## src/rtl/clock_pkg.sv

```systemverilog
// Shared definitions for the MM:SS clock controller: mode encodings,
// field limits and the wrap-around edit helpers.
package clock_pkg;

  localparam int unsigned TIME_W = 6;

  typedef logic [TIME_W-1:0] time_t;
  typedef logic [1:0]        mode_t;

  localparam mode_t MODE_RUN     = 2'd0;
  localparam mode_t MODE_SET_MIN = 2'd1;
  localparam mode_t MODE_SET_SEC = 2'd2;

  localparam time_t MAX_MIN = 6'd59;
  localparam time_t MAX_SEC = 6'd59;

  // Anything at or above the limit (including garbage captured from the
  // counter) rolls over to 0.
  function automatic time_t wrap_inc(input time_t v, input time_t max);
    return (v >= max) ? '0 : v + 6'd1;
  endfunction

  // 0 and out-of-range values both land on the limit.
  function automatic time_t wrap_dec(input time_t v, input time_t max);
    return (v == '0 || v > max) ? max : v - 6'd1;
  endfunction

endpackage

```

## src/rtl/key_debounce.sv

```systemverilog
// Raw active-low key -> 2-flop synchroniser -> stability debouncer.
// Ports: clk, reset (async high), key_n (raw key), press (1-cycle pulse).
module key_debounce #(
  parameter int unsigned DEBOUNCE_CYCLES = 1_000_000
) (
  input  logic clk,
  input  logic reset,
  input  logic key_n,
  output logic press
);

  localparam int unsigned CW = $clog2(DEBOUNCE_CYCLES + 1);
  localparam logic [CW-1:0] CNT_LAST = CW'(DEBOUNCE_CYCLES - 1);

  logic [1:0]    sync_q;
  logic          level_q, level_d;
  logic          prev_q;
  logic          press_q, press_d;
  logic [CW-1:0] cnt_q, cnt_d;

  // level_q is the accepted (debounced) level, 1 = released.
  // Any sample equal to the accepted level restarts the count.
  always_comb begin
    level_d = level_q;
    cnt_d   = '0;
    if (sync_q[1] != level_q) begin
      if (cnt_q == CNT_LAST) begin
        level_d = sync_q[1];
      end else begin
        cnt_d = cnt_q + CW'(1);
      end
    end
    // Registered one cycle after the accepted level falls.
    press_d = prev_q & ~level_q;
  end

  always_ff @(posedge clk or posedge reset) begin
    if (reset) begin
      sync_q  <= 2'b11;
      level_q <= 1'b1;
      prev_q  <= 1'b1;
      press_q <= 1'b0;
      cnt_q   <= '0;
    end else begin
      sync_q  <= {sync_q[0], key_n};
      level_q <= level_d;
      prev_q  <= level_q;
      press_q <= press_d;
      cnt_q   <= cnt_d;
    end
  end

  assign press = press_q;

endmodule

```

## src/rtl/clock_ctrl.sv

```systemverilog
// RUN / SET_MIN / SET_SEC controller: 1 Hz enable, key debounce, time edit.
// Ports: clk, reset, key_*_n, cur_min/sec in; sec_tick, load, load_*, edit_active, blink_mask, mode out.
module clock_ctrl
  import clock_pkg::*;
#(
  parameter int unsigned TICK_DIV        = 50_000_000,
  parameter int unsigned DEBOUNCE_CYCLES = 1_000_000,
  parameter int unsigned BLINK_DIV       = 12_500_000
) (
  input  logic        clk,
  input  logic        reset,
  input  logic        key_mode_n,
  input  logic        key_inc_n,
  input  logic        key_dec_n,
  input  logic [5:0]  cur_min,
  input  logic [5:0]  cur_sec,
  output logic        sec_tick,
  output logic        load,
  output logic [5:0]  load_min,
  output logic [5:0]  load_sec,
  output logic        edit_active,
  output logic [3:0]  blink_mask,
  output logic [1:0]  mode
);

  localparam int unsigned PW = $clog2(TICK_DIV);
  localparam int unsigned BW = (BLINK_DIV > 1) ? $clog2(BLINK_DIV) : 1;
  localparam logic [PW-1:0] PRESC_LAST = PW'(TICK_DIV - 1);
  localparam logic [BW-1:0] BLINK_LAST = BW'(BLINK_DIV - 1);

  logic mode_p, inc_p, dec_p;

  key_debounce #(.DEBOUNCE_CYCLES(DEBOUNCE_CYCLES)) u_key_mode (
    .clk(clk), .reset(reset), .key_n(key_mode_n), .press(mode_p)
  );
  key_debounce #(.DEBOUNCE_CYCLES(DEBOUNCE_CYCLES)) u_key_inc (
    .clk(clk), .reset(reset), .key_n(key_inc_n), .press(inc_p)
  );
  key_debounce #(.DEBOUNCE_CYCLES(DEBOUNCE_CYCLES)) u_key_dec (
    .clk(clk), .reset(reset), .key_n(key_dec_n), .press(dec_p)
  );

  mode_t          state_q, state_d;
  logic [PW-1:0]  presc_q, presc_d;
  logic [BW-1:0]  bcnt_q, bcnt_d;
  logic           blink_q, blink_d;
  time_t          lmin_q, lmin_d;
  time_t          lsec_q, lsec_d;
  logic           load_q, load_d;
  logic           tick;

  assign tick = (state_q == MODE_RUN) && (presc_q == PRESC_LAST);

  // inc and dec together cancel; mode beats both.
  always_comb begin
    state_d = state_q;
    presc_d = '0;
    lmin_d  = lmin_q;
    lsec_d  = lsec_q;
    load_d  = 1'b0;
    unique case (state_q)
      MODE_RUN: begin
        presc_d = tick ? '0 : presc_q + PW'(1);
        if (mode_p) begin
          state_d = MODE_SET_MIN;
          lmin_d  = cur_min;
          lsec_d  = cur_sec;
          presc_d = '0;
        end
      end
      MODE_SET_MIN: begin
        if (mode_p) begin
          state_d = MODE_SET_SEC;
        end else if (inc_p && !dec_p) begin
          lmin_d = wrap_inc(lmin_q, MAX_MIN);
        end else if (dec_p && !inc_p) begin
          lmin_d = wrap_dec(lmin_q, MAX_MIN);
        end
      end
      MODE_SET_SEC: begin
        if (mode_p) begin
          state_d = MODE_RUN;
          load_d  = 1'b1;
        end else if (inc_p && !dec_p) begin
          lsec_d = wrap_inc(lsec_q, MAX_SEC);
        end else if (dec_p && !inc_p) begin
          lsec_d = wrap_dec(lsec_q, MAX_SEC);
        end
      end
      default: begin
        state_d = MODE_RUN;
      end
    endcase
  end

  // Phase restarts at 0 on every state change so edited digits show first.
  always_comb begin
    bcnt_d  = '0;
    blink_d = 1'b0;
    if (state_q != MODE_RUN && state_d == state_q) begin
      if (bcnt_q == BLINK_LAST) begin
        blink_d = ~blink_q;
      end else begin
        bcnt_d  = bcnt_q + BW'(1);
        blink_d = blink_q;
      end
    end
  end

  always_ff @(posedge clk or posedge reset) begin
    if (reset) begin
      state_q <= MODE_RUN;
      presc_q <= '0;
      bcnt_q  <= '0;
      blink_q <= 1'b0;
      lmin_q  <= '0;
      lsec_q  <= '0;
      load_q  <= 1'b0;
    end else begin
      state_q <= state_d;
      presc_q <= presc_d;
      bcnt_q  <= bcnt_d;
      blink_q <= blink_d;
      lmin_q  <= lmin_d;
      lsec_q  <= lsec_d;
      load_q  <= load_d;
    end
  end

  always_comb begin
    blink_mask = 4'b0000;
    if (blink_q) begin
      if (state_q == MODE_SET_MIN) blink_mask = 4'b1100;
      if (state_q == MODE_SET_SEC) blink_mask = 4'b0011;
    end
  end

  assign sec_tick    = tick;
  assign load        = load_q;
  assign load_min    = lmin_q;
  assign load_sec    = lsec_q;
  assign edit_active = (state_q != MODE_RUN);
  assign mode        = state_q;

endmodule

```

## config.mk

```make
export PLATFORM = asap7
export DESIGN_NAME = clock_ctrl
export DESIGN_NICKNAME = d
export VERILOG_FILES = /design/src/rtl/clock_pkg.sv /design/src/rtl/key_debounce.sv /design/src/rtl/clock_ctrl.sv
export SDC_FILE = /design/constraint.sdc
export NUM_CORES = 1
export LEC_CHECK = 0
export BUFFER_PORTS_ARGS = -buffer_cell BUFx2_ASAP7_75t_R
export CORE_ASPECT_RATIO = 2
export CORE_MARGIN = 1.5
export CORE_UTILIZATION = 62
export CORNER = WC
export CTS_CLUSTER_SIZE = 14
export DETAILED_ROUTE_END_ITERATION = 8
export PLACE_DENSITY_LB_ADDON = 0.3
export SYNTH_ARGS = -nofsm -noshare
export SYNTH_HDL_FRONTEND = slang
export SYNTH_SLANG_ARGS = --single-unit
```

## constraint.sdc

```tcl
# times in ps, capacitances in fF
create_clock -name clk -period 1230 [get_ports clk]
set_clock_uncertainty 20 [all_clocks]
set_input_delay 246 -clock clk [delete_from_list [all_inputs] [get_ports clk]]
set_output_delay 246 -clock clk [all_outputs]
set_load 1 [all_outputs]
```

Yosys cells after proc, flatten, opt, wreduce, memory -nomap -nowiden --
Index checks and enable logic that the tools add are counted.
Word-level totals: memories 0, input bits 17, memory bits (writable) 0, output and inout port bits 21, bits in latches 0, word-level logic and storage cells 114, bits in read-only memories 0, register bits after elaboration 141
Cells by class: shift operators 0, add/sub/neg operators 9, bitwise logic cells 7, divide/modulo/power cells 0, order comparisons 4, equal/unequal tests 17, reductions and logical operators 19, multiply operators 0, multiplexer cells 36
Operators by type and width (number):
- $mux 20 | 6
- $mux 26 | 3
- $mux 6 | 12
- $add 20x1->20 const B | 3
- $eq 20x20->1 const B | 3
- $mux 24 | 2
- $add 26x1->26 const B | 1
- $eq 26x26->1 const B | 1
- $add 24x1->24 const B | 1
- $eq 24x24->1 const B | 1
- $pmux 6 s2 | 2
- $add 6x1->6 const B | 2
- $ge 6x6->1 const B | 2
- $gt 6x6->1 const B | 2
- $logic_not 6->1 | 2
- $mux 4 | 3
- $sub 6x1->6 const B | 2
- $reduce_and 4->1 | 2
- $mux 2 | 3
- $ne 3x3->1 const B | 2
- $pmux 2 s3 | 1
- $reduce_and 2->1 | 3
- $reduce_bool 2->1 | 3
- $logic_and 1x1->1 | 4
- other kinds (12) | 26

Logic depth before layout (Yosys ltp) --
Gate-level depths: netlist (run 1).
depth after elaboration 7, mapped depth 8, depth with buffers taken out 5

By module --
A second synthesis (run 1) with hierarchy kept.
Second synthesis, totals: cell total of the unflattened synthesis 734, area total of the unflattened synthesis 110.735 um^2
By module, submodules not included:
- clock_ctrl | cells an instance 409, seq. area each 25.019 um^2, area an instance 58.101 um^2, instances 1
- key_debounce at u_key_dec ... | cells an instance 104, seq. area each 9.477 um^2, area an instance 17.204 um^2, instances 2
- key_debounce at u_key_mode | cells an instance 117, seq. area each 9.477 um^2, area an instance 18.225 um^2, instances 1

Worst setup path after synthesis (run 1) --
Ideal clock, no wire load.
kind register to output, start point register presc_q[0], end point output sec_tick, path slack 605.0 ps, stages on the path, launching flop included 6, path buffers 1, arrival time 359.0 ps, data required time 964.0 ps, cell sequence DFFASRHQNx1 OR4x1 BUFx3 OR4x1 OR4x1 NOR2x1
On the way: word-level cells in the longest chain between the ends 2
RTL lines:
- start, declared | line clock_ctrl.sv:44 | logic [PW-1:0] presc_q, presc_d;
- start signal, assigned | line clock_ctrl.sv:121 | presc_q <= presc_d;
- $eq 26x26->1 | line clock_ctrl.sv:52 | assign tick = (state_q == MODE_RUN) && (presc_q == PRESC_LAST);
- $logic_and 1x1->1 | line clock_ctrl.sv:52
- end, declared | line clock_ctrl.sv:17 | output logic sec_tick,
No other way between the ends.

Worst setup path in the final report (run 1) --
Same ends and word-level chain as after synthesis.

==> results of run 1 <==
==> sequential cells by signal (all words and copies together), names as in the netlist <==
signal	cells
u_key_mode.level_q	1
u_key_mode.prev_q	1
u_key_dec.press	1
presc_q	26
load_sec	6
load_min	6
u_key_inc.prev_q	1
u_key_dec.prev_q	1
u_key_mode.press	1
u_key_inc.cnt_q	20
blink_q	1
bcnt_q	24
u_key_dec.cnt_q	20
u_key_inc.level_q	1
u_key_dec.sync_q	2
mode	2
u_key_mode.sync_q	2
u_key_inc.sync_q	2
u_key_inc.press	1
load	1
u_key_dec.level_q	1
u_key_mode.cnt_q	20
==> routing by layer <==
| layer | global-route usage (%) | part of all wire [%] | vias up |
|---|---|---|---|
| M1 | - | - | 2648 |
| M2 | 18.1 | 32 | 4147 |
| M3 | 21.5 | 59 | 397 |
| M4 | 1.74 | 6.7 | 51 |
| M5 | 2.56 | 2.3 | 0 |
| M6 | 0 | 0 | 0 |
| M7 | 0 | 0 | - |
==> worst paths after layout <==
kind	startpoint	to	slack (ps)
min in group asynchronous	reset	load_sec[0]	156
hold reg to reg	u_key_inc.sync_q[0]	u_key_inc.sync_q[1]	45
setup / recovery	presc_q[0]	sec_tick	420
max in group asynchronous	reset	u_key_mode.sync_q[0]	733
setup reg to reg	bcnt_q[0]	bcnt_q[18]	637
hold / removal	u_key_inc.sync_q[0]	u_key_inc.sync_q[1]	45
==> power breakdown <==
group	internal [mW]	switching [mW]
Combinational	0.00191	0.00590
Sequential	0.0613	0.000906
Clock	0.0625	0.0407
==> layout make-up <==
| type | instances | area share (%) |
|---|---|---|
| clock buffers | 25 | 3.79 |
| clock inverters | 7 | 0.487 |
| inverters | 44 | 1.60 |
| multi-input cells | 485 | 40.0 |
| flip-flops and latches | 141 | 43.6 |
| well taps | 136 | 3.23 |
| tie cells | 141 | 5.03 |
| repair buffers | 39 | 2.33 |
==> cell families (layout without fill, tap and decap cells) <==
| group | Yosys count | count (layout) |
|---|---|---|
| AND/OR/NAND/NOR | 352 | 352 |
| XOR/XNOR | 37 | 37 |
| flip-flops | 141 | 141 |
| AO/OA/AOI/OAI | 96 | 96 |
| buffers and inverters | 84 | 115 |
| other | 1 | 141 |
==> layout by cell type, fill, tap and decap left out, types with 9 or more instances in the layout <==
| master | count |
|---|---|
| OR4x1 | 33 |
| AND2x2 | 33 |
| XNOR2x2 | 13 |
| OR3x1 | 57 |
| AO21x1 | 9 |
| DFFASRHQNx1 | 141 |
| NOR2x1 | 13 |
| AND3x1 | 81 |
| OA211x2 | 20 |
| TIEHIx1 | 141 |
| BUFx2 | 40 |
| NAND2x1 | 71 |
| OR5x1 | 11 |
| XOR2x2 | 24 |
| OA21x2 | 16 |
| OAI21x1 | 34 |
| OR2x2 | 33 |
| INVx1 | 43 |
| BUFx10 | 19 |
| AND4x1 | 14 |
==> cell usage after synthesis, types with 13 or more instances <==
library cell	count
OAI21x1	34
AND3x1	81
DFFASRHQNx1	141
BUFx2	30
OR4x1	33
XNOR2x2	13
OA211x2	20
NAND2x1	71
INVx1	44
NOR2x1	13
OA21x2	16
OR3x1	57
AND4x1	14
XOR2x2	24
AND2x2	33
OR2x2	33
==> impl_results.md, run 1 <==
* Cts hold-fix bufs at 0
* Pre-CTS setup slack at 551 ps
* CP Buf/Inv Count at 1
* Simple-Gate Fraction of Synth Area at 29.8%
* Ys async rst share at 100%
* Post CTS Setup Buffer Count at 0
* I/O pin cnt at 38
* Hold Path Stages at 1
* Register bit count reported by yosys at 141
* Vias per inst at 7.11
* FMAX at 1230 MHz
* Number of global-route vias before repair at 6,912
* Ranking of synthesized cells by area: DFFASRHQNx1, AND3x1, NAND2x1
* Synth Cell Area at around 110 sq um
* Worst hold path class: reg -> reg
* Site Rows at 68
* Largest family of logic cells by synthesized area: simple AND/OR/NAND/NOR gates
* Antenna viol nets, final at 0
* DR vias at approximately 7,200
* IO Port Bufs at 37
* Dpl cells at between 900 and 1,000
* Filler cells at 825
* Multi-input gate area at 49.0 sq um
* Clk slew on worst S/H paths at 22 ps
* WP data arrival at 544 ps
* Slew @ Worst Pin at 246 ps
* Die area at 266 sq um
* Total power at 174 uW
* Global route overflow at 0
* Sequential share of the synthesized area at 49.7%
* M3 routed WL at 1140 microns
* First DRT Iteration DRCs at 166
* CTS sink count at 141
* WP data required at about 960 ps
* Static Leak at 1290 nW
* Final worst slack at 420 ps
* Chip height at 21.6 microns
* Final nets at 886
* Setup_tns at 0 ps
* Top FF cell, synth: DFFASRHQNx1
* Placed wire-length estimate at roughly 1400 microns
* Residual DRC count at 0
* Compound-cell area share of the yosys netlist at 10.3%
* Share of post-route cells with drive strength above 1 at 24.1%
* M2 WL at 607 microns
* Initial Utilization at a little over three fifths
* Slowest cell on the critical path: DFFASRHQNx1
* Max-slew violations at 0
* Register area at about 53 sq um
* CP Class: reg -> out
* Xor/xnor share of the synthesized area at 5.52%
* Clock Latency Late Sink at 123 ps
* MaxCap Viol Count at 0
* Crit. End Element: output pin
* Fin Hold WS at 45.3 ps
* Post-CTS sizing at 0
* Fin util at 71.9%
* Reg2Reg Depth at 5
* Rel. slew slack at between 20% and 30%
* Delay-heaviest family, CP: simple AND/OR/NAND/NOR gates
* Crit-path max FO at 8
* Die width at 12.3 microns
* Syn avg cell area at about 0.15 sq um
* CTS tree: done
* Area Growth Syn to Fin at 14.1%
* Cells after Synth at 711
* Cell depth of the worst setup path at 5
* Clock Tree Root: BUFx4
* Synth cell types at 31
* Fin crit share at 65.9%
* Adder-Cell Fraction of Synth Area at 0%
* Max IR drop VDD at 0.000711 V
* RePlAce Congestion at 0.562
* Most frequent CP cell: OR4x1
* First-pass GRT wire length at 3240 microns
* Crit-path cells: OR4x1 -> OR4x1 -> OR4x1 -> NOR2x1 -> BUFx2
* Pre-antenna DRT Iters at 4
* Share of the synthesized area in the top cell type at 49.7%
* Post-Layout Cell Count at 1,018
* RSZ-0062 raised after global routing: no
* Synth area leader: DFFASRHQNx1
* Total global-route track usage at 9.09%
* Final Cell Area at 123 sq um
* Dpl cell area at 117 sq um
* Ant. Diodes at 0
* Core area at 171 sq um
* Synth warn at 1
* Routed WL at ~1900 microns
* Final Critical Period at 810 ps
* Clock Tree Buf Depth at 2
* CP Launch Type: flop
* Outcome: finished clean
* Largest net degree at the start of global routing at 67
* CTS HTree Levels at 4
* Final hold vios at 0
* Routed len/inst at 1.89 microns
* Power Dens Cells at around 1400 nW/um^2
* M4 routed WL at 129 microns
* Num CTS Buffers at 17
* # setup viols final at 0
* Worst path max stage delay at 118 ps
Note: power is estimated with default switching activity, not from simulation.
==> inputs of run 2 (changes only) <==
==> constraint.sdc (replaced) <==
# times in ps, capacitances in fF
create_clock -name clk -period 850 [get_ports clk]
set_clock_uncertainty 20 [all_clocks]
set_input_delay 170 -clock clk [delete_from_list [all_inputs] [get_ports clk]]
set_output_delay 170 -clock clk [all_outputs]
set_load 1 [all_outputs]
==> impl_results.md, run 2 (synthesis results as in run 1) <==
* # setup viols final at 0 (unchanged)
* Share of post-route cells with drive strength above 1 at 24.1% (-0.086 points)
* Residual DRC count at 0 (unchanged)
* Max reg flops at 26 (unchanged)
* DR vias at 7,197 (-0.64%)
* Die area at 266 sq um (unchanged)
* WP data arrival at 535 ps (-9 ps)
* Post-CTS sizing at 0 (unchanged)
* Most frequent CP cell: OR4x1
* Vias per inst at 7.08 (-0.54%)
* Crit-path max FO at 8 (unchanged)
* Die width at 12.3 microns (unchanged)
* Static Leak at 1280 nW (-0.43%)
* Area Growth Syn to Fin at 14.0% (about the same)
* Combinational share of power at 5.0% (about the same)
* Crit-path cells: OR4x1 -> OR4x1 -> OR4x1 -> NOR2x1 -> BUFx2
* Slew @ Worst Pin at 277 ps (+30.7 ps)
* FMAX at 1380 MHz
* Total global-route track usage at 8.94% (-0.16 points)
* Chip height at 21.6 microns (unchanged)
* Final Critical Period at 725 ps
* Setup_tns at 0 ps (unchanged)
* Final Cell Area at 123 sq um (about the same)
* Pre-antenna DRT Iters at 5 (+1)
* I/O pin cnt at 38 (unchanged)
* Largest net degree at the start of global routing at 87 (+30%)
* MaxCap Viol Count at 0 (unchanged)
* Top flop regs: presc_q: 26 flops, bcnt_q: 24 flops
* RePlAce Congestion at 0.530 (-5.7%)
* Clock Tree Root: BUFx4
* Top sig layer: M5
* Switch share at 29.1% (+1.8 points)
* Worst path max stage delay at 117 ps (about the same)
* CTS tree: done
* Final hold vios at 0 (unchanged)
* Routed WL at 1910 microns (-0.36%)
* Clk slew on worst S/H paths at 23 ps (about the same)
* Dpl cell area at 117 sq um (about the same)
* Hold Path Stages at 1 (unchanged)
* IO Port Bufs at 37 (unchanged)
* Seq pwr share at 36.7% (+0.9 points)
* Total power at 246 uW (+41%)
* R2R Path Start: bcnt_q[0]
* CP Class: reg -> out
* M4 routed WL at 126 microns (-2.3%)
* First DRT Iteration DRCs at 203 (+22%)
* Fin crit share at between 80% and 90%
* Antenna viol nets, final at 0 (unchanged)
* Fin util at 71.9% (about the same)
* R2r setup slk at 264 ps (-374 ps)
* Number of global-route vias before repair at 6,828 (-1.2%)
* Worst hold path class: in -> reg
* Outcome: finished clean
* Reg2Reg Depth at 5 (unchanged)
* CP Launch Type: flop
* First-pass GRT wire length at 3180 microns (-1.8%)
* RSZ-0062 raised after global routing: no
* Ant. Diodes at 0 (unchanged)
* Site Rows at 68 (unchanged)
* CTS sink count at 141 (unchanged)
* Core area at 171 sq um (unchanged)
* Most flop-heavy register: presc_q
* Delay-heaviest family, CP: simple AND/OR/NAND/NOR gates
* M2 WL at 594 microns (-2.1%)
* WP data required at 660 ps (-304 ps)
* Sw power at 71.5 uW (+51%)
* Routed len/inst at 1.88 microns (-0.27%)
* Power Dens Cells at 2010 nW/um^2 (+41%)
* Crit. End Element: output pin
* Global route overflow at 0 (unchanged)
* Rel. slew slack at 13.5% (-9.6 points)
* CP Buf/Inv Count at 1 (unchanged)
* Hold EP: u_key_dec.sync_q[0]
* Cts hold-fix bufs at 0 (unchanged)
* Fin Hold WS at 26.2 ps (-19.1 ps)
* Internal at 173 uW (+38%)
* Placed wire-length estimate at 1370 microns (-3.3%)
* Clock Tree Buf Depth at 2 (unchanged)
* Max-slew violations at 0 (unchanged)
* Initial Utilization at 63.1% (unchanged)
* M3 routed WL at 1150 microns (+1.1%)
* Num CTS Buffers at 17 (unchanged)
* Slowest cell on the critical path: DFFASRHQNx1
* Reg-to-reg endpoint: bcnt_q[18]
* Clock Latency Late Sink at 124 ps (about the same)
* Filler cells at 850 (+3.0%)
* Clk pwr share at 58.3% (-0.9 points)
* CTS HTree Levels at 4 (unchanged)
* Min-delay src: key_dec_n
* Max IR drop VDD at 0.00109 V (+53%)
* Final nets at 885 (-0.11%)
* Most frequent cells in the layout: DFFASRHQNx1, TIEHIx1, AND3x1
* Post CTS Setup Buffer Count at 0 (unchanged)
run 2: changes by cell type in the layout (fill, tap and decap cells not counted), sizes merged:
| cell | change |
|---|---|
| CKINVDC | +1 |
| BUF | -5 |
| INV | +3 |
run 2: power by group through the flow:
stage | Combinational (mW) | Sequential (mW) | Clock [mW]
after CTS | 0.0119 | 0.0903 | 0.145
final | 0.0122 | 0.0903 | 0.144
after detailed placement | 0.0119 | 0.0923 | 0
after global placement | 0.0117 | 0.0922 | 0
after global routing | 0.0131 | 0.0903 | 0.150
after floorplan | 0.00996 | 0.0922 | 0
run 2: cell type report:
class	instances	area, sq um	share of cell area (%)
multi-input combinational	485	49.0	40.0
inverter	44	2.00	1.63
sequential	141	53.5	43.6
clock inverter	11	1.20	0.975
timing repair buffer	38	2.78	2.27
tap	136	3.97	3.23
tie	141	6.17	5.03
clock buffer	21	4.02	3.28
run 2: worst reg2reg max path: cells and delay by family, from the launching register on:
family	cells	stage delay, ps
simple gates	4	343
flops	1	117
xor+xnor	1	74
run 2: metal layers:
layer  vias up  track usage, %
M7           -               0
M6           0               0
M5           0            2.43
M4          48            1.80
M3         442            21.5
M2        4061            17.2
M1        2646               -
run 2: worst max-delay path by stage:
stage	start	endpoint	slack, ps	cells after the start
after floorplan	reset	u_key_dec.level_q	215	1
after global placement	presc_q[0]	sec_tick	263	5
after detailed placement	presc_q[0]	sec_tick	257	5
after CTS	presc_q[0]	sec_tick	123	5
after global routing	presc_q[0]	sec_tick	108	5
final	presc_q[0]	sec_tick	125	5
run 2: through the flow:
stage | cells | worst slack, ps
2_1_floorplan | 851 | 215
3_3_place_gp | 985 | 263
3_5_place_dp | 985 | 257
4_1_cts | 1017 | 123
5_1_grt | 1017 | 108
6_report | 1017 | 125
==> inputs of run 3 (changes only) <==
--- a/config.mk
+++ b/config.mk
@@ -13,6 +13,7 @@
 export CTS_CLUSTER_SIZE = 14
 export DETAILED_ROUTE_END_ITERATION = 8
 export PLACE_DENSITY_LB_ADDON = 0.3
+export REMOVE_ABC_BUFFERS = 1
 export SYNTH_ARGS = -nofsm -noshare
 export SYNTH_HDL_FRONTEND = slang
 export SYNTH_SLANG_ARGS = --single-unit
==> impl_results.md, run 3 (synthesis results as in run 1) <==
* Initial Utilization at 63.1% (unchanged)
* Dpl cells at 987 (+0.20%)
* Total power at 247 uW (+0.28%)
* M4 routed WL at 135 microns (+7.1%)
* Reg-to-reg endpoint: bcnt_q[18]
* Post-CTS sizing at 0 (unchanged)
* Hold EP: u_key_dec.sync_q[0]
* WP data arrival at 532 ps (-4 ps)
* CP Buf/Inv Count at 1 (unchanged)
* Delay-heaviest family, CP: simple AND/OR/NAND/NOR gates
* Hold Path Stages at 1 (unchanged)
* Number of global-route vias before repair at 6,843 (+0.22%)
* Global route overflow at 0 (unchanged)
* Rel. slew slack at 23.2% (+9.8 points)
* Share of post-route cells with drive strength above 1 at 24.1% (+0.086 points)
* Reg2Reg Depth at 5 (unchanged)
* R2R Path Start: bcnt_q[0]
* CP Launch Type: flop
* Most frequent cells in the layout: DFFASRHQNx1, TIEHIx1, AND3x1
* Outcome: finished clean
* Post-Layout Cell Count at 1,018 (+0.098%)
* Clock Tree Root: BUFx4
* Final hold vios at 0 (unchanged)
* M3 routed WL at 1120 microns (-3.0%)
* RePlAce Congestion at 0.563 (+6.2%)
* Num CTS Buffers at 17 (unchanged)
* Clock Latency Late Sink at 124 ps (about the same)
* Crit-path cells: OR4x1 -> OR4x1 -> OR4x1 -> NOR2x1 -> BUFx2
* Core area at 171 sq um (unchanged)
* Worst hold path class: in -> reg
* Site Rows at 68 (unchanged)
* Final nets at 887 (+0.23%)
* Chip height at 21.6 microns (unchanged)
* WP data required at 660 ps (about the same)
* Static Leak at 1280 nW (about the same)
* Fin crit share at 84.9% (-0.45 points)
* Area Growth Syn to Fin at 13.9%
* M2 WL at 587 microns (-1.2%)
* Worst path max stage delay at 118 ps (about the same)
* First DRT Iteration DRCs at 186 (-8.4%)
* Largest net degree at the start of global routing at 64 (-26%)
* Residual DRC count at 0 (unchanged)
* Crit-path max FO at 8 (unchanged)
* Crit. End Element: output pin
* MaxCap Viol Count at 0 (unchanged)
* CTS sink count at 141 (unchanged)
* Clock Tree Buf Depth at 2 (unchanged)
* DR vias at 7,116 (-1.1%)
* Die width at 12.3 microns (unchanged)
* Cts hold-fix bufs at 0 (unchanged)
* Placed wire-length estimate at 1390 microns (+1.3%)
* Clk slew on worst S/H paths at 23 ps (about the same)
* Routed WL at 1870 microns (-2.0%)
* Max-slew violations at 0 (unchanged)
* Slew @ Worst Pin at 246 ps (-31.2 ps)
* Pre-antenna DRT Iters at 4 (-1)
* Vias per inst at 6.99 (-1.2%)
* CTS HTree Levels at 4 (unchanged)
* Fin Hold WS at 27.3 ps (+1.07 ps)
* I/O pin cnt at 38 (unchanged)
* Post CTS Setup Buffer Count at 0 (unchanged)
* FMAX at 1390 MHz (+0.53%)
* Ant. Diodes at 0 (unchanged)
* First-pass GRT wire length at 3130 microns (-1.8%)
* Die area at 266 sq um (unchanged)
* Min-delay src: key_dec_n
* R2r setup slk at 260 ps (-4 ps)
* Top flop regs: presc_q: 26 flops, bcnt_q: 24 flops
* CP Class: reg -> out
* Most flop-heavy register: presc_q
* Most frequent CP cell: OR4x1
* Final Critical Period at 722 ps (-3.84 ps)
* IO Port Bufs at 37 (unchanged)
* # setup viols final at 0 (unchanged)
* Antenna viol nets, final at 0 (unchanged)
* Max reg flops at 26 (unchanged)
* RSZ-0062 raised after global routing: no
* Max IR drop VDD at 0.00106 V (-2.0%)
* Power Dens Cells at 2010 nW/um^2 (+0.40%)
* Total global-route track usage at 8.77% (-0.17 points)
* Cell depth of the worst setup path at 5 (unchanged)
* Slowest cell on the critical path: DFFASRHQNx1
* Routed len/inst at 1.84 microns (-2.1%)
* CTS tree: done
## run 3: cell count changes in the layout (fill, tap and decap cells not counted), sizes merged
| cell | previous run | this run |
|---|---|---|
| BUF | 59 | 63 |
| CKINVDC | 1 | 0 |
| INV | 54 | 52 |
## run 3: area by class of cell
class	instances	area [sq um]
flip-flops and latches	141	53.5
multi-input cells	485	49.0
fillers	818	48.1
tie cells	141	6.17
clock buffers	23	4.30
well taps	136	3.97
repair buffers	40	2.92
inverters	44	1.97
clock inverters	8	0.671
## run 3: metal layers
metal  track usage (%)  up-vias  share of wire (%)
M4                1.94       40                7.2
M2                16.7     4042                 31
M7                   0        -                  0
M3                21.2      385                 60
M1                   -     2649                  -
M6                   0        0                  0
M5                2.33        0                1.9
## run 3: worst max path at each step
| stage | startpoint | end | slack [ps] |
|---|---|---|---|
| 6_report | presc_q[0] | sec_tick | 128 |
| 5_1_grt | presc_q[0] | sec_tick | 108 |
| 4_1_cts | presc_q[0] | sec_tick | 127 |
| 3_5_place_dp | presc_q[0] | sec_tick | 262 |
| 3_3_place_gp | presc_q[0] | sec_tick | 268 |
| 2_1_floorplan | reset | u_key_dec.level_q | -227 |
## run 3: power by group
group	leakage, nW	internal, mW	switching [mW]	total, mW
registers	264	0.0887	0.00133	0.0903
logic	918	0.00279	0.00853	0.0122
clock network	98.1	0.0846	0.0595	0.144
## run 3: through the flow
| step | instance area (sq um) | utilization [%] | setup TNS, ps | setup slack (ps) |
|---|---|---|---|---|
| 2_1_floorplan | 111 | - | -7862 | -227 |
| 3_3_place_gp | 118 | 68.9 | 0 | 268 |
| 3_5_place_dp | 118 | 68.9 | 0 | 262 |
| 4_1_cts | 122 | 71.8 | 0 | 127 |
| 5_1_grt | 122 | 71.8 | 0 | 108 |
| 6_report | 122 | 71.8 | 0 | 128 |
